File: src/rtl/pc_fetch_ctrl.sv
`default_nettype none
// ============================================================================
//  Module   : pc_fetch_ctrl
//  Purpose  : Fetch sequencer for the PC datapath. Drives the PC-register
//             load enable and the next-PC select (PC+4 / PC+ImmOp), runs a
//             req/ack handshake to instruction memory at address PC, holds PC
//             while stalled, defers taken branches to the next fetch
//             completion and flags memory timeouts.
//  Ports    : clk         in   rising-edge clock
//             rst         in   asynchronous active-low reset
//             PC          in   current PC from PC register
//             stall       in   1 = do not start a new fetch
//             branch_req  in   taken-branch pulse from decode
//             imem_ack    in   instruction memory data valid
//             imem_rdata  in   instruction memory read data
//             imem_req    out  fetch request
//             imem_addr   out  fetch address (always PC)
//             pc_en       out  PC register load enable
//             PCsrc       out  0 = PC+4, 1 = PC+ImmOp
//             instr       out  last fetched instruction
//             instr_valid out  one-cycle pulse, instr updated
//             fetch_err   out  sticky timeout flag
//  Revision : 1.0  initial release
// ============================================================================
module pc_fetch_ctrl #(
  parameter int WIDTH    = 32,
  parameter int DATA_W   = 32,
  parameter int MAX_WAIT = 8
) (
  input  logic              clk,
  input  logic              rst,
  input  logic [WIDTH-1:0]  PC,
  input  logic              stall,
  input  logic              branch_req,
  input  logic              imem_ack,
  input  logic [DATA_W-1:0] imem_rdata,
  output logic              imem_req,
  output logic [WIDTH-1:0]  imem_addr,
  output logic              pc_en,
  output logic              PCsrc,
  output logic [DATA_W-1:0] instr,
  output logic              instr_valid,
  output logic              fetch_err
);

  localparam int CNT_W = $clog2(MAX_WAIT + 1);
  localparam logic [CNT_W-1:0] C_LAST_WAIT = CNT_W'(MAX_WAIT - 1);

  typedef enum logic [1:0] {
    S_BOOT  = 2'd0,
    S_ISSUE = 2'd1,
    S_WAIT  = 2'd2,
    S_ERROR = 2'd3
  } state_t;

  state_t             state_q, state_d;
  logic               branch_pend_q, branch_pend_d;
  logic [CNT_W-1:0]   wait_cnt_q, wait_cnt_d;
  logic               fetch_err_q, fetch_err_d;
  logic [DATA_W-1:0]  instr_q, instr_d;
  logic               instr_valid_q, instr_valid_d;

  always_ff @(posedge clk or negedge rst) begin
    if (!rst) begin
      state_q       <= S_BOOT;
      branch_pend_q <= 1'b0;
      wait_cnt_q    <= '0;
      fetch_err_q   <= 1'b0;
      instr_q       <= '0;
      instr_valid_q <= 1'b0;
    end else begin
      state_q       <= state_d;
      branch_pend_q <= branch_pend_d;
      wait_cnt_q    <= wait_cnt_d;
      fetch_err_q   <= fetch_err_d;
      instr_q       <= instr_d;
      instr_valid_q <= instr_valid_d;
    end
  end

  always_comb begin
    state_d       = state_q;
    branch_pend_d = branch_pend_q;
    wait_cnt_d    = wait_cnt_q;
    fetch_err_d   = fetch_err_q;
    instr_d       = instr_q;
    instr_valid_d = 1'b0;
    imem_req      = 1'b0;
    imem_addr     = PC;
    pc_en         = 1'b0;
    PCsrc         = 1'b0;

    case (state_q)
      S_BOOT: begin
        state_d = S_ISSUE;
      end

      S_ISSUE: begin
        if (branch_req) branch_pend_d = 1'b1;
        if (!stall) begin
          state_d    = S_WAIT;
          wait_cnt_d = '0;
        end
      end

      S_WAIT: begin
        // stall is deliberately not consulted: an issued fetch always completes
        imem_req = 1'b1;
        if (imem_ack) begin
          pc_en         = 1'b1;
          // a branch arriving together with the ack is consumed directly
          PCsrc         = branch_pend_q | branch_req;
          instr_d       = imem_rdata;
          instr_valid_d = 1'b1;
          branch_pend_d = 1'b0;
          state_d       = S_ISSUE;
        end else begin
          if (branch_req) branch_pend_d = 1'b1;
          wait_cnt_d = wait_cnt_q + CNT_W'(1);
          if (wait_cnt_q == C_LAST_WAIT) begin
            state_d     = S_ERROR;
            fetch_err_d = 1'b1;
          end
        end
      end

      S_ERROR: begin
        fetch_err_d = 1'b1;
      end

      default: begin
        state_d = S_BOOT;
      end
    endcase
  end

  assign instr       = instr_q;
  assign instr_valid = instr_valid_q;
  assign fetch_err   = fetch_err_q;

endmodule
`default_nettype wire

File: config.mk
export PLATFORM = ihp-sg13g2
export DESIGN_NAME = pc_fetch_ctrl
export DESIGN_NICKNAME = d
export VERILOG_FILES = /design/src/rtl/pc_fetch_ctrl.sv
export SDC_FILE = /design/constraint.sdc
export NUM_CORES = 1
export LEC_CHECK = 0
export ABC_CLOCK_PERIOD_IN_PS = 960
export BUFFER_PORTS_ARGS = -buffer_cell sg13g2_buf_1
export CELL_PAD_IN_SITES_DETAIL_PLACEMENT = 0
export CELL_PAD_IN_SITES_GLOBAL_PLACEMENT = 2
export CORE_ASPECT_RATIO = 0.6
export CORE_UTILIZATION = 27
export DETAILED_ROUTE_END_ITERATION = 7
export GPL_TIMING_DRIVEN = 0
export PLACE_DENSITY = 0.92
export SYNTH_ARGS = -nofsm -noshare
export SYNTH_HDL_FRONTEND = slang
export SYNTH_SLANG_ARGS = --single-unit
File: constraint.sdc
create_clock -name clk -period 0.96 [get_ports clk]
set_input_delay 0 -clock clk [delete_from_list [all_inputs] [get_ports clk]]
set_output_delay 0 -clock clk [all_outputs]
set_load 0.01 [all_outputs]
File: ihp-sg13g2_excerpts/config.mk
# Some lines of ihp-sg13g2/config.mk
# The design's config.mk overrides what is set with ?=.
export DONT_USE_CELLS += \
sg13g2_lgcp_1 \
sg13g2_sighold \
sg13g2_slgcp_1 \
sg13g2_dfrbp_2
export CORE_MARGIN ?= 17.5
export PLACE_DENSITY ?= 0.65
export MIN_ROUTING_LAYER    ?= Metal2
export MAX_ROUTING_LAYER    ?= Metal5
File: ihp-sg13g2_excerpts/tech.lef
# Some lines of ihp-sg13g2/lef/sg13g2_tech.lef
LAYER Metal1
  TYPE ROUTING ;
  DIRECTION HORIZONTAL ;
  PITCH 0.42 ;
  WIDTH 0.16 ;
END Metal1
LAYER Metal2
  TYPE ROUTING ;
  DIRECTION VERTICAL ;
  PITCH 0.48 ;
  WIDTH 0.20 ;
END Metal2
LAYER Metal3
  TYPE ROUTING ;
  DIRECTION HORIZONTAL ;
  PITCH 0.42 ;
  WIDTH 0.20 ;
END Metal3
LAYER Metal4
  TYPE ROUTING ;
  DIRECTION VERTICAL ;
  PITCH 0.48 ;
  WIDTH 0.20 ;
END Metal4
LAYER Metal5
  TYPE ROUTING ;
  DIRECTION HORIZONTAL ;
  PITCH 0.42 ;
  WIDTH 0.20 ;
END Metal5
# Some lines of ihp-sg13g2/lef/sg13g2_stdcell.lef
SITE CoreSite
  CLASS CORE ;
  SIZE 0.48 BY 3.78 ;
END CoreSite
File: ihp-sg13g2_excerpts/setRC.tcl
# Some lines of ihp-sg13g2/setRC.tcl
# kohm/um and pF/um, for estimates until the routed wires are extracted.
set_layer_rc -layer Metal2 -resistance 2.53519E-03 -capacitance 1.69121E-04
set_layer_rc -layer Metal3 -resistance 1.54329E-03 -capacitance 1.82832E-04
set_layer_rc -layer Metal4 -resistance 6.31424E-04 -capacitance 1.66454E-04
set_layer_rc -layer Metal5 -resistance 6.84051E-04 -capacitance 8.57431E-05
set_wire_rc -signal -resistance 2.07259E-03 -capacitance 1.73072E-04
set_wire_rc -clock -resistance 2.48603E-03 -capacitance 1.44812E-04
File: ihp-sg13g2_excerpts/cells.lib
/* Excerpt of the cell library that the flow read, with its values unchanged. Cells: for some kinds
   of gate, the type with the most instances after synthesis (run 1). Some cells of the worst setup
   path after synthesis (run 1) are included. Some of that path's arcs have their delay table, in
   full. Of an arc's conditions, only those that set its delay on the path are kept. Further tables
   are examples, with their first few index points only. Everything else is left out. */
/* ihp-sg13g2/lib/sg13g2_stdcell_typ_1p20V_25C.lib */
library (sg13g2_stdcell_typ_1p20V_25C) {
  delay_model : table_lookup;
  capacitive_load_unit (1,pf);
  leakage_power_unit : "1pW";
  time_unit : "1ns";
  voltage_unit : "1V";
  input_threshold_pct_fall : 50;
  input_threshold_pct_rise : 50;
  nom_temperature : 25;
  nom_voltage : 1.2;
  output_threshold_pct_fall : 50;
  output_threshold_pct_rise : 50;
  slew_lower_threshold_pct_fall : 20;
  slew_lower_threshold_pct_rise : 20;
  slew_upper_threshold_pct_fall : 80;
  slew_upper_threshold_pct_rise : 80;
  operating_conditions (sg13g2_stdcell_typ_1p20V_25C) {
    process : 1;
    temperature : 25;
    voltage : 1.2;
  }
  power_lut_template (POWER_7x7ds1) {
    variable_1 : input_transition_time;
    variable_2 : total_output_net_capacitance;
  }
  lu_table_template (TIMING_DELAY_7x7ds1) {
    variable_1 : input_net_transition;
    variable_2 : total_output_net_capacitance;
  }
  power_lut_template (passive_POWER_7x1ds1) {
    variable_1 : input_transition_time;
  }
  cell (sg13g2_buf_1) {
    area : 7.2576;
    cell_leakage_power : 110.317;
    pin (X) {
      direction : "output";
      function : "A";
    }
    pin (A) {
      direction : "input";
      capacitance : 0.00226339;
      rise_capacitance : 0.00229273;
      fall_capacitance : 0.00223405;
    }
  }
  cell (sg13g2_buf_16) {
    area : 45.36;
    pin (X) {
      direction : "output";
      function : "A";
      timing () {
        related_pin : "A";
        timing_sense : positive_unate;
        timing_type : combinational;
        cell_fall (TIMING_DELAY_7x7ds1) {
          index_1 ("0.0186, 0.0966, 0.174, 0.3294, 0.6408, 1.263, 2.5074");
          index_2 ("0.001, 0.3744, 0.624, 1.0368, 1.728, 2.88, 4.8");
          values ( \
            "0.0631229, 0.12956, 0.165312, 0.223308, 0.320019, 0.480939, 0.749005", \
            "0.100157, 0.167888, 0.203552, 0.261638, 0.358405, 0.519348, 0.78702", \
            "0.124746, 0.194519, 0.230303, 0.288416, 0.385101, 0.546034, 0.813954", \
            "0.160312, 0.234926, 0.270804, 0.328902, 0.425571, 0.586231, 0.854067", \
            "0.208986, 0.292811, 0.329244, 0.386726, 0.482565, 0.643289, 0.910704", \
            "0.26891, 0.367907, 0.406347, 0.464199, 0.560185, 0.719694, 0.985989", \
            "0.346639, 0.465055, 0.50836, 0.569306, 0.66554, 0.826143, 1.0922" \
          );
        }
      }
    }
    pin (A) {
      direction : "input";
      capacitance : 0.0170499;
      rise_capacitance : 0.0173358;
      fall_capacitance : 0.016764;
    }
  }
  cell (sg13g2_dfrbpq_1) {
    area : 48.9888;
    cell_leakage_power : 510.516;
    pin (Q) {
      direction : "output";
      function : "IQ";
    }
    pin (CLK) {
      direction : "input";
      capacitance : 0.00276968;
      rise_capacitance : 0.00296935;
      fall_capacitance : 0.00253673;
      internal_power () {
        rise_power (passive_POWER_7x1ds1) {
          index_1 ("0.0186, 0.0966");
          values ( \
            "0.0110468, 0.0106605" \
          );
        }
      }
    }
    pin (D) {
      direction : "input";
      capacitance : 0.00141962;
      rise_capacitance : 0.00140953;
      fall_capacitance : 0.00142972;
    }
    pin (RESET_B) {
      direction : "input";
      capacitance : 0.00508666;
      rise_capacitance : 0.00509659;
      fall_capacitance : 0.00507838;
    }
    ff (IQ,IQN) {
      clear : "RESET_B'";
      clocked_on : "CLK";
      next_state : "D";
    }
  }
  cell (sg13g2_mux2_1) {
    area : 18.144;
    cell_leakage_power : 246.339;
    pin (X) {
      direction : "output";
      function : "(!S*A0)+(S*A1)";
      timing () {
        related_pin : "S";
        timing_sense : negative_unate;
        timing_type : combinational;
        when : "(A0 * !A1)";
        cell_rise (TIMING_DELAY_7x7ds1) {
          index_1 ("0.0186, 0.0966, 0.174, 0.3294, 0.6408, 1.263, 2.5074");
          index_2 ("0.001, 0.0234, 0.039, 0.0648, 0.108, 0.18, 0.3");
          values ( \
            "0.115562, 0.184804, 0.228487, 0.300162, 0.420002, 0.619189, 0.950864", \
            "0.148863, 0.218209, 0.261906, 0.333675, 0.453421, 0.652689, 0.984593", \
            "0.169573, 0.238893, 0.282511, 0.354227, 0.473924, 0.673092, 1.00505", \
            "0.198968, 0.268352, 0.312032, 0.383808, 0.503451, 0.702602, 1.03451", \
            "0.239616, 0.309238, 0.352924, 0.424786, 0.544443, 0.743686, 1.07545", \
            "0.291374, 0.361519, 0.405289, 0.477068, 0.596893, 0.796155, 1.12786", \
            "0.354329, 0.426147, 0.46997, 0.541779, 0.661602, 0.861093, 1.19323" \
          );
        }
      }
      internal_power () {
        related_pin : "S";
        rise_power (POWER_7x7ds1) {
          index_1 ("0.0186, 0.0966");
          index_2 ("0.001, 0.0234");
          values ( \
            "0.00907677, 0.00945737", \
            "0.00898543, 0.00934673" \
          );
        }
      }
    }
    pin (A0) {
      direction : "input";
      capacitance : 0.00278055;
      rise_capacitance : 0.00282301;
      fall_capacitance : 0.00273808;
    }
    pin (A1) {
      direction : "input";
      capacitance : 0.00288461;
      rise_capacitance : 0.0029269;
      fall_capacitance : 0.00284232;
    }
    pin (S) {
      direction : "input";
      capacitance : 0.00505031;
      rise_capacitance : 0.00509659;
      fall_capacitance : 0.00500403;
    }
  }
}
Yosys cells after proc, flatten, opt, wreduce, memory -nomap -nowiden:

Index checks and enable logic that the tools add are counted.

* input bits: 69
* word-level logic and storage cells: 42
* output and inout bits: 69
* bits in registers: 41

* muxes and demuxes: 18
* add/subtract/negate cells: 1
* eq/ne operators: 8
* reductions and logical operators: 8
* bitwise gates (word level): 1

Operators by type and width (number)
* 1-bit 2-to-1 mux: 9
* 3-bit AND reduction: 3
* 4-bit 2-to-1 mux: 2
* 4-bit one-hot mux with 2 select lines: 1
* 2-bit 2-to-1 mux: 3
* 2-bit inequality test (second input constant): 3
* 2-bit one-hot mux with 3 select lines: 1
* 4-bit by 1-bit adder with 4-bit output (second input constant): 1
* 2-bit equality test (second input constant): 2
* 4-bit by 3-bit equality test with 1-bit output (second input constant): 1
* 1-bit one-hot mux with 2 select lines: 2
* 2-bit nonzero test: 2
* 3-bit inequality test (second input constant): 1
* 3-bit nonzero test: 1
* 2-bit by 1-bit equality test with 1-bit output (second input constant): 1
* 2-bit zero test: 1
* 2-bit AND reduction: 1
* 1-bit bitwise OR: 1

Longest topological paths before layout:

Gate-level depths: netlist (run 1).

* depth after elaboration: 4
* gate-level depth with buffers: 6
* depth with buffers taken out: 4

Least setup slack after synthesis (run 1):

Ideal clock, no wire load.

* path kind: register to register
* start: register state_q[0]
* end: register instr_q[10], in the netlist instr[10]
* required time: 842 ps
* path buffers: 2
* slack: 94 ps
* cell stages (with the launch flop): 7
* arrival time: 748 ps
* cells stage by stage: dfrbpq_1 -> nand2b_2 -> inv_4 -> nand2_2 -> buf_8 -> buf_16 -> mux2_1

* longest elaborated chain between the ends: 2

RTL lines
* start: declaration: line 56 `state_t state_q, state_d;`
* start signal: assignment: line 72 `state_q <= state_d;`
* 2-bit equality test: line 93 `case (state_q)`
* 2-bit AND reduction (no line)
* end signal: assignment: line 76 `instr_q <= instr_d;`
* end: declaration: line 60 `logic [DATA_W-1:0] instr_q, instr_d;`

Every way passes these cells.
A chain may end at the register's enable or synchronous reset.

Worst setup path in the final report (run 1):

* start: register state_q[0]
* end: output pc_en

* longest elaborated chain between the ends: 2

RTL lines
* 2-bit equality test: line 93
* 1-bit 2-to-1 mux: line 93
* end: declaration: line 39 `output logic pc_en,`

Every way passes these cells.

Use of the excerpt's cells after synthesis (run 1):

Instances and area
* dfrbpq_1: number 41, area of all instances 2008.5 µm²
* buf_1: number 33, area of all instances 239.5 µm²
* mux2_1: number 28, area of all instances 508.0 µm²
* buf_16: number 3, area of all instances 136.1 µm²
* types not in the excerpt (17): number 47, area of all instances 480.7 µm²
* total: number 152, area of all instances 3372.9 µm²

Cell delays on the worst setup path before layout (run 1):

Ideal clock, no wire load.

* path kind: register to register
* launch clock arrival: 0.0000 ns

Arc by arc
* dfrbpq_1: pins CLK->Q, edge in and out rise->fall, input transition 0.0000 ns, fanout 8, load capacitance 0.0219 pF, arc delay 0.1965 ns
* nand2b_2: pins A_N->Y, edge in and out fall->fall, input transition 0.0744 ns, fanout 4, load capacitance 0.0202 pF, arc delay 0.1552 ns
* inv_4: pins A->Y, edge in and out fall->rise, input transition 0.0750 ns, fanout 2, load capacitance 0.0160 pF, arc delay 0.0413 ns
* nand2_2: pins B->Y, edge in and out rise->fall, input transition 0.0336 ns, fanout 1, load capacitance 0.0084 pF, arc delay 0.0547 ns
* buf_8: pins A->X, edge in and out fall->fall, input transition 0.0383 ns, fanout 7, load capacitance 0.0703 pF, arc delay 0.0969 ns
* buf_16: pins A->X, edge in and out fall->fall, input transition 0.0420 ns, fanout 10, load capacitance 0.0500 pF, arc delay 0.0830 ns
* mux2_1: pins S->X, edge in and out fall->rise, input transition 0.0260 ns, fanout 1, load capacitance 0.0014 pF, arc delay 0.1200 ns

* arrival time: 0.7476 ns
* required time: 0.8418 ns
* slack: 0.0942 ns

==> flow_summary.ini, run 1 <==
[synthesis]
synthTopCellsByArea = dfrbpq_1 (60%), mux2_1 (15%), buf_1 (7.1%)
synth.distinct_cells = 21
synthCells = 152
syn-num-nets = 221
synth-warning-count = 1
post_synth_xor_area_fraction = 0
post-synth-top-area-cell = dfrbpq_1
fraction_of_the_mapped_netlist_area_in_simple_logic_gates = 0.0602
seq_area_frac_synth = 0.595
share_of_the_synthesized_area_in_compound_gates_ao_oa_aoi_oai = 0.0403
yosysMostFrequentCell = dfrbpq_1
commonest_cells_in_the_netlist = dfrbpq_1 (41), buf_1 (33), mux2_1 (28), a21oi_1 (7)
synth_area_per_cell_um2 = 22.2
synth.area.mux_share = 0.174
synth_area_um2 = 3370
synth_comb_area_leader = multiplexers
synth_top_area_frac = 0.595
postSynth.topFlopCell = dfrbpq_1
yosys_register_bits = 41

[setup_path]
worst_ep_arrival_time_ns = 0.91
crit_fanout = 8
r2r_cells = 7
end_kind = output pin
required_ns = 0.96
path_class = flop to output pin
reg2reg_to = instr[15]
r2r_setup_slack_ns = 0.06
critPathLaunchType = flop
critical_path.reg2reg.startpoint = state_q[0]

[layout]
layout-drive-gt1-share = 0.0993
antennaDiodeCount = 0
nets = 356
area_growth_syn_to_layout_pct = 38.6
final_design_area_no_fill_um2 = 4680
instances_no_fill = 292
final.fill_count = 749

[clock_tree]
clock_tree_from_tritoncts = done
cts_root_buf = buf_8
clock_sinks = 41
clk_pin_slew_worst_paths_ns = 0.03
clkLatencyLatePin_ns = 0.17
tritoncts.num_buffers = 9
ctsLongestPathBuffers = 2
cts_max_level = 3

[global_routing]
global_route.usage.metal3 = 0.0881
gr-usage-all-layers = 0.0489
groute.layer.metal4.usage = 0
maximum_number_of_pins_on_one_net_before_global_route_repair = 9
grt_pass1_vias = 1635
global_routing_s_busiest_layer = Metal2
gr-usage-metal2 = 0.110
grt_pass1_wl_um = 11500
antenna_found_initial = 0
grt_remaining_overflow = 0

[drt]
routed_wl_um = 7800
metal3_length_um = 3650
post_drt_wl_per_cell_um = 26.7
detailroute.wirelength.metal4_um = 3
drt_pre_antenna_iters = 4
drt-vias-per-instance = 4.78
vias = 1395
ant_nets = 0
first_iter_violations = 67
metal2Wirelength_um = 4150
drt_drc_violations_left = 0

[timing]
post-route-period-util = 0.946
period_minus_slack_ns = 0.908
finalHoldViolCount = 0
setup_skew_after_layout_ns = 0.00196
slew_violations = 0
worst_slew_pin_slew_ns = 0.236
achievable-frequency_mhz = 1100
finalSetupViolCount = 0
fin_hold_ws_ns = 0.0156
drv_fanout = 0
finalSetupTns_ns = 0
slew_headroom = 0.906
unrepaired_setup_endpoints_after_global_routing = true

[power]
vdd.ir_drop.worst_v = 0.00843
p_per_area_nw_per_um2 = 1200
sequential_fraction_of_design_power = 0.612
internal_power_consumption_mw = 4.48
pwr-share-clk = 0.208
leakage_nw = 486
power.share.switching = 0.199
report.power.total_mw = 5.59
combPwrFrac = 0.180
netSwitchingPower_mw = 1.11

[worst_hold_path]
hold_path_class = primary input to flop
worst_hold_startpoint = imem_rdata[11]
timing.hold.worst_path_depth = 2
whs_endpoint = instr[11]

[run_status]
status = finished, final reports clean

[placement]
numPlacedInstances = 268
placed_cell_area_um2 = 4210
gp_congestion = 0.548
placed_wire_length_estimate_um = 6550
buffer_ports.inserted = 105

[die]
die_y_um = 122
chipWidth_um = 179
start_util = 0.282
std_cell_rows = 22
core_um2 = 12000
floorplan.die_area_um2 = 21800
tap-cell-count = 0
floorplan.io_pins = 138

[run]
max_cap_violations = 0
layout make-up:
| class | count | area, um^2 | area share |
|---|---|---|---|
| clock inverters | 7 | 38.1 | 0.00815 |
| inverters | 6 | 50.8 | 0.0109 |
| plain buffers | 37 | 399 | 0.0854 |
| multi-input cells | 68 | 933 | 0.199 |
| repair buffers | 124 | 1030 | 0.221 |
| clock buffers | 9 | 212 | 0.0454 |
| flip-flops and latches | 41 | 2010 | 0.430 |
what timing repair did:
action                                  CTS  global route
pin swaps                                 0             0
cloned                                    0             0
gates resized for setup                  13             7
hold endpoints to repair                  0             0
hold buffers                              0             0
setup buffers                             5             3
endpoints found under the setup margin   31            16
layer usage:
| metal | vias to the layer above | part of all wire |
|---|---|---|
| Metal4 | 0 | 0.00038 |
| Metal3 | 2 | 0.47 |
| Metal5 | - | 0 |
| Metal2 | 599 | 0.53 |
| Metal1 | 794 | - |
cells in the final DEF (no fill, tap or decap):
cell / count
nor2_1: 5
a21oi_2: 1
and2_1: 1
a221oi_1: 1
nand2b_2: 1
o21ai_1: 4
and3_1: 2
nand2b_1: 5
dfrbpq_1: 40
nand2_1: 4
inv_1: 11
or3_2: 1
buf_2: 1
mux2_2: 4
nand2_2: 1
nor3_1: 2
buf_8: 11
mux2_1: 28
dfrbpq_2: 1
a22oi_1: 2
buf_1: 152
buf_16: 6
inv_8: 1
inv_4: 1
a21oi_1: 6
power by group through the flow:
stage	logic, mW	clock network (mW)	registers, mW
4_1_cts	1.04	1.19	3.43
3_5_place_dp	1.06	0	3.42
3_3_place_gp	1.03	0	3.44
2_1_floorplan	0.392	0	3.55
5_1_grt	1.13	1.25	3.49
6_report	1.00	1.16	3.42
state kept, by name, indices dropped and copies added, names as in the netlist:
signal	flops
instr	32
fetch_err	1
wait_cnt_q	4
instr_valid	1
state_q	2
branch_pend_q	1
worst max path at each step:
stage / endpoint / from
floorplan: instr[10] / state_q[0]
global placement: instr[5] / rst
detailed placement: instr[15] / state_q[0]
CTS: pc_en / state_q[0]
global route: pc_en / state_q[0]
finish: pc_en / state_q[0]
logic make-up after synthesis:
family                 after synthesis
flip-flops                          41
AND/OR/NAND/NOR                     22
AO/OA/AOI/OAI                       14
multiplexers                        32
buffers and inverters               43
per-stage QoR:
stage,worst slack [ns],utilization
6_report,0.0517,0.390
5_1_grt,-0.0129,0.390
4_1_cts,0.00190,0.383
3_5_place_dp,-0.300,0.352
3_3_place_gp,-0.307,0.345
2_1_floorplan,0.0942,-
critical path: stages, from the launching register on:
cell	delay (ns)
dfrbpq_2	0.18
nand2b_2	0.12
inv_4	0.03
nand2_2	0.05
buf_8	0.11
buf_16	0.08
buf_16	0.08
inv_8	0.02
buf_8	0.06
Note: power is estimated with default switching activity, not from simulation.
==> inputs of run 2 (changes only) <==
- ABC_AREA: not set -> 1
- CORE_UTILIZATION: 27 -> 26
- PLACE_DENSITY: 0.92 -> 0.9
==> run 2 against run 1 <==
Net effect:
- worst hold slack barely moved
- flip-flop and latch count did not move
- first-iteration DRC count fell by 33%
- register-to-register slack got worse by 0.02 ns
- routed wire length rose by 7.8%
- core utilization rose by 0.51 points
- critical path depth fell by 1
- sequential share of layout area fell by 1.2 points
- non-clock buffer count rose by 16
- final area rose by 3.0%
- synthesized area fell by 0.16%
- sequential power rose by 4%
==> flow_summary.ini, run 2 <==
[run]
max_cap_violations = 0

[die]
floorplan.io_pins = 138
die_y_um = 123
start_util = 0.277
floorplan.die_area_um2 = 22400
tap-cell-count = 0
std_cell_rows = 22
chipWidth_um = 182
core_um2 = 12200

[power]
netSwitchingPower_mw = 1.43
report.power.total_mw = 6.40
power.share.switching = 0.224
combPwrFrac = 0.262
vdd.ir_drop.worst_v = 0.0119
sequential_fraction_of_design_power = 0.554
leakage_nw = 490
p_per_area_nw_per_um2 = 1330
pwr-share-clk = 0.183
internal_power_consumption_mw = 4.97

[clock_tree]
clk_pin_slew_worst_paths_ns = 0.03
cts_root_buf = buf_8
clock_sinks = 41
tritoncts.num_buffers = 9
cts_max_level = 3
clkLatencyLatePin_ns = 0.17
clock_tree_from_tritoncts = done
ctsLongestPathBuffers = 2

[drt]
drt_pre_antenna_iters = 4
drt-vias-per-instance = 4.69
drt_drc_violations_left = 0
highest_layer = Metal4
ant_nets = 0
detailroute.wirelength.metal4_um = 47
first_iter_violations = 45
post_drt_wl_per_cell_um = 26.9
metal3_length_um = 4020
routed_wl_um = 8410
metal2Wirelength_um = 4340
vias = 1467

[layout]
layout-drive-gt1-share = 0.0958
area_growth_syn_to_layout_pct = 43.0
largest_reg_flops = 32
post-route-util = 0.396
layout_commonest_cell = buf_1
nets = 377
layout_common_cells = buf_1 (155), dfrbpq_1 (39), mux2_1 (29)
antennaDiodeCount = 0

[global_routing]
grt_remaining_overflow = 0
maximum_number_of_pins_on_one_net_before_global_route_repair = 9
gr-usage-all-layers = 0.0523
antenna_found_initial = 0
grt_pass1_vias = 1746
grt_pass1_wl_um = 12800

[synthesis]
synth_comb_area_leader = multiplexers
fraction_of_the_mapped_netlist_area_in_simple_logic_gates = 0.0851
synth.area.mux_share = 0.174
post_synth_xor_area_fraction = 0.00862
seq_area_frac_synth = 0.596
synth-warning-count = 1
commonest_cells_in_the_netlist = dfrbpq_1 (41), buf_1 (32), mux2_1 (29), nand2_1 (14), nor2_1 (8)
synth.distinct_cells = 18
postSynth.topFlopCell = dfrbpq_1
syn-num-nets = 225
synth_top_area_frac = 0.596
synthCells = 156
synth_area_um2 = 3370
yosys_register_bits = 41
post-synth-top-area-cell = dfrbpq_1
yosysMostFrequentCell = dfrbpq_1
synth_area_per_cell_um2 = 21.6
share_of_the_synthesized_area_in_compound_gates_ao_oa_aoi_oai = 0.00808
synthTopCellsByArea = dfrbpq_1 (60%), mux2_1 (16%), buf_1 (6.9%)

[setup_path]
end_kind = flop
path_class = flop to flop
r2r_setup_slack_ns = 0.04
crit_fanout = 8
required_ns = 1.01
reg2reg_to = instr[0]
worst_ep_arrival_time_ns = 0.97
critical_path.reg2reg.startpoint = state_q[0]
r2r_cells = 7
critPathLaunchType = flop

[placement]
placed_wire_length_estimate_um = 6790
buffer_ports.inserted = 105
gp_congestion = 0.554

[timing]
finalSetupTns_ns = 0
post-route-period-util = 0.961
setup_skew_after_layout_ns = 0.00167
worst_slew_pin_slew_ns = 0.234
achievable-frequency_mhz = 1080
period_minus_slack_ns = 0.922
slew_headroom = 0.907
drv_fanout = 0
unrepaired_setup_endpoints_after_global_routing = true
finalHoldViolCount = 0
slew_violations = 0
finalSetupViolCount = 0

[worst_hold_path]
timing.hold.worst_path_depth = 2
whs_endpoint = instr[12]
worst_hold_startpoint = imem_rdata[12]
hold_path_class = primary input to flop

[run_status]
status = finished, final reports clean
[run 2: changes by cell type in the layout (fill, tap and decap cells not counted), moves of 4 or more]
| cell | before | now |
|---|---|---|
| nand3_1 | 0 | 4 |
| buf_2 | 1 | 5 |
| nor2b_1 | 0 | 4 |
| a21oi_1 | 6 | 0 |
| dlygate4sd3_1 | 0 | 10 |
| nand2_1 | 4 | 13 |
[run 2: layout make-up]
type	count	area, um^2
Fill cell	777	7360
Sequential cell	41	2010
Timing Repair Buffer	141	1180
Multi-Input combinational cell	73	936
Buffer	36	392
Clock buffer	9	212
Inverter	6	39.9
Clock inverter	7	38.1
[run 2: kinds of logic after synthesis]
group                  count (synthesis)
multiplexers                          32
flip-flops                            41
AO/OA/AOI/OAI                          3
XOR/XNOR                               2
buffers and inverters                 42
AND/OR/NAND/NOR                       36
[run 2: worst max path at each step]
stage               startpoint         to  slack (ns)  depth (start not counted)
finish              state_q[0]   instr[0]        0.04                          7
detailed placement  state_q[0]  instr[11]       -0.54                          7
global route        state_q[0]  instr[28]       -0.02                          7
global placement           rst   instr[3]       -0.35                          1
floorplan           state_q[0]  fetch_err        0.18                          7
CTS                 state_q[0]      PCsrc       -0.03                          8
[run 2: layer usage]
layer,GRT usage,up-vias
Metal4,0,0
Metal5,0,-
Metal1,-,827
Metal2,0.119,631
Metal3,0.0930,9
[run 2: metrics by stage]
step / instances / cell area, um^2 / hold slack [ns] / setup WS [ns]
3_5_place_dp: 272 / 4210 / 0.131 / -0.537
4_1_cts: 310 / 4820 / 0.0000744 / -0.0310
3_3_place_gp: 261 / 4130 / 0.132 / -0.348
6_report: 313 / 4820 / 0.0156 / 0.0376
5_1_grt: 313 / 4820 / 0.00538 / -0.0178
2_1_floorplan: 156 / 3370 / 0.0669 / 0.179
[run 2: what timing repair did]
item	4_1_cts	5_1_grt
pin swaps	1	2
cloned	0	0
gates resized for setup	17	5
endpoints found under the setup margin	40	29
endpoints found under the hold margin	10	0
setup buffers	12	4
hold buffers	10	0
[run 2: power groups by stage]
| stage | Clock [mW] | Sequential [mW] | Combinational, mW |
|---|---|---|---|
| 3_5_place_dp | 0 | 3.55 | 1.56 |
| 2_1_floorplan | 0 | 3.66 | 0.793 |
| 3_3_place_gp | 0 | 3.55 | 1.52 |
| 6_report | 1.18 | 3.55 | 1.68 |
| 5_1_grt | 1.29 | 3.62 | 1.85 |
| 4_1_cts | 1.21 | 3.56 | 1.70 |
[run 2: worst max-delay path: stages (launching register included)]
cell,delay [ns]
dfrbpq_2,0.19
inv_4,0.02
nand3_1,0.11
buf_8,0.13
buf_16,0.08
buf_16,0.07
buf_1,0.07
mux2_1,0.13
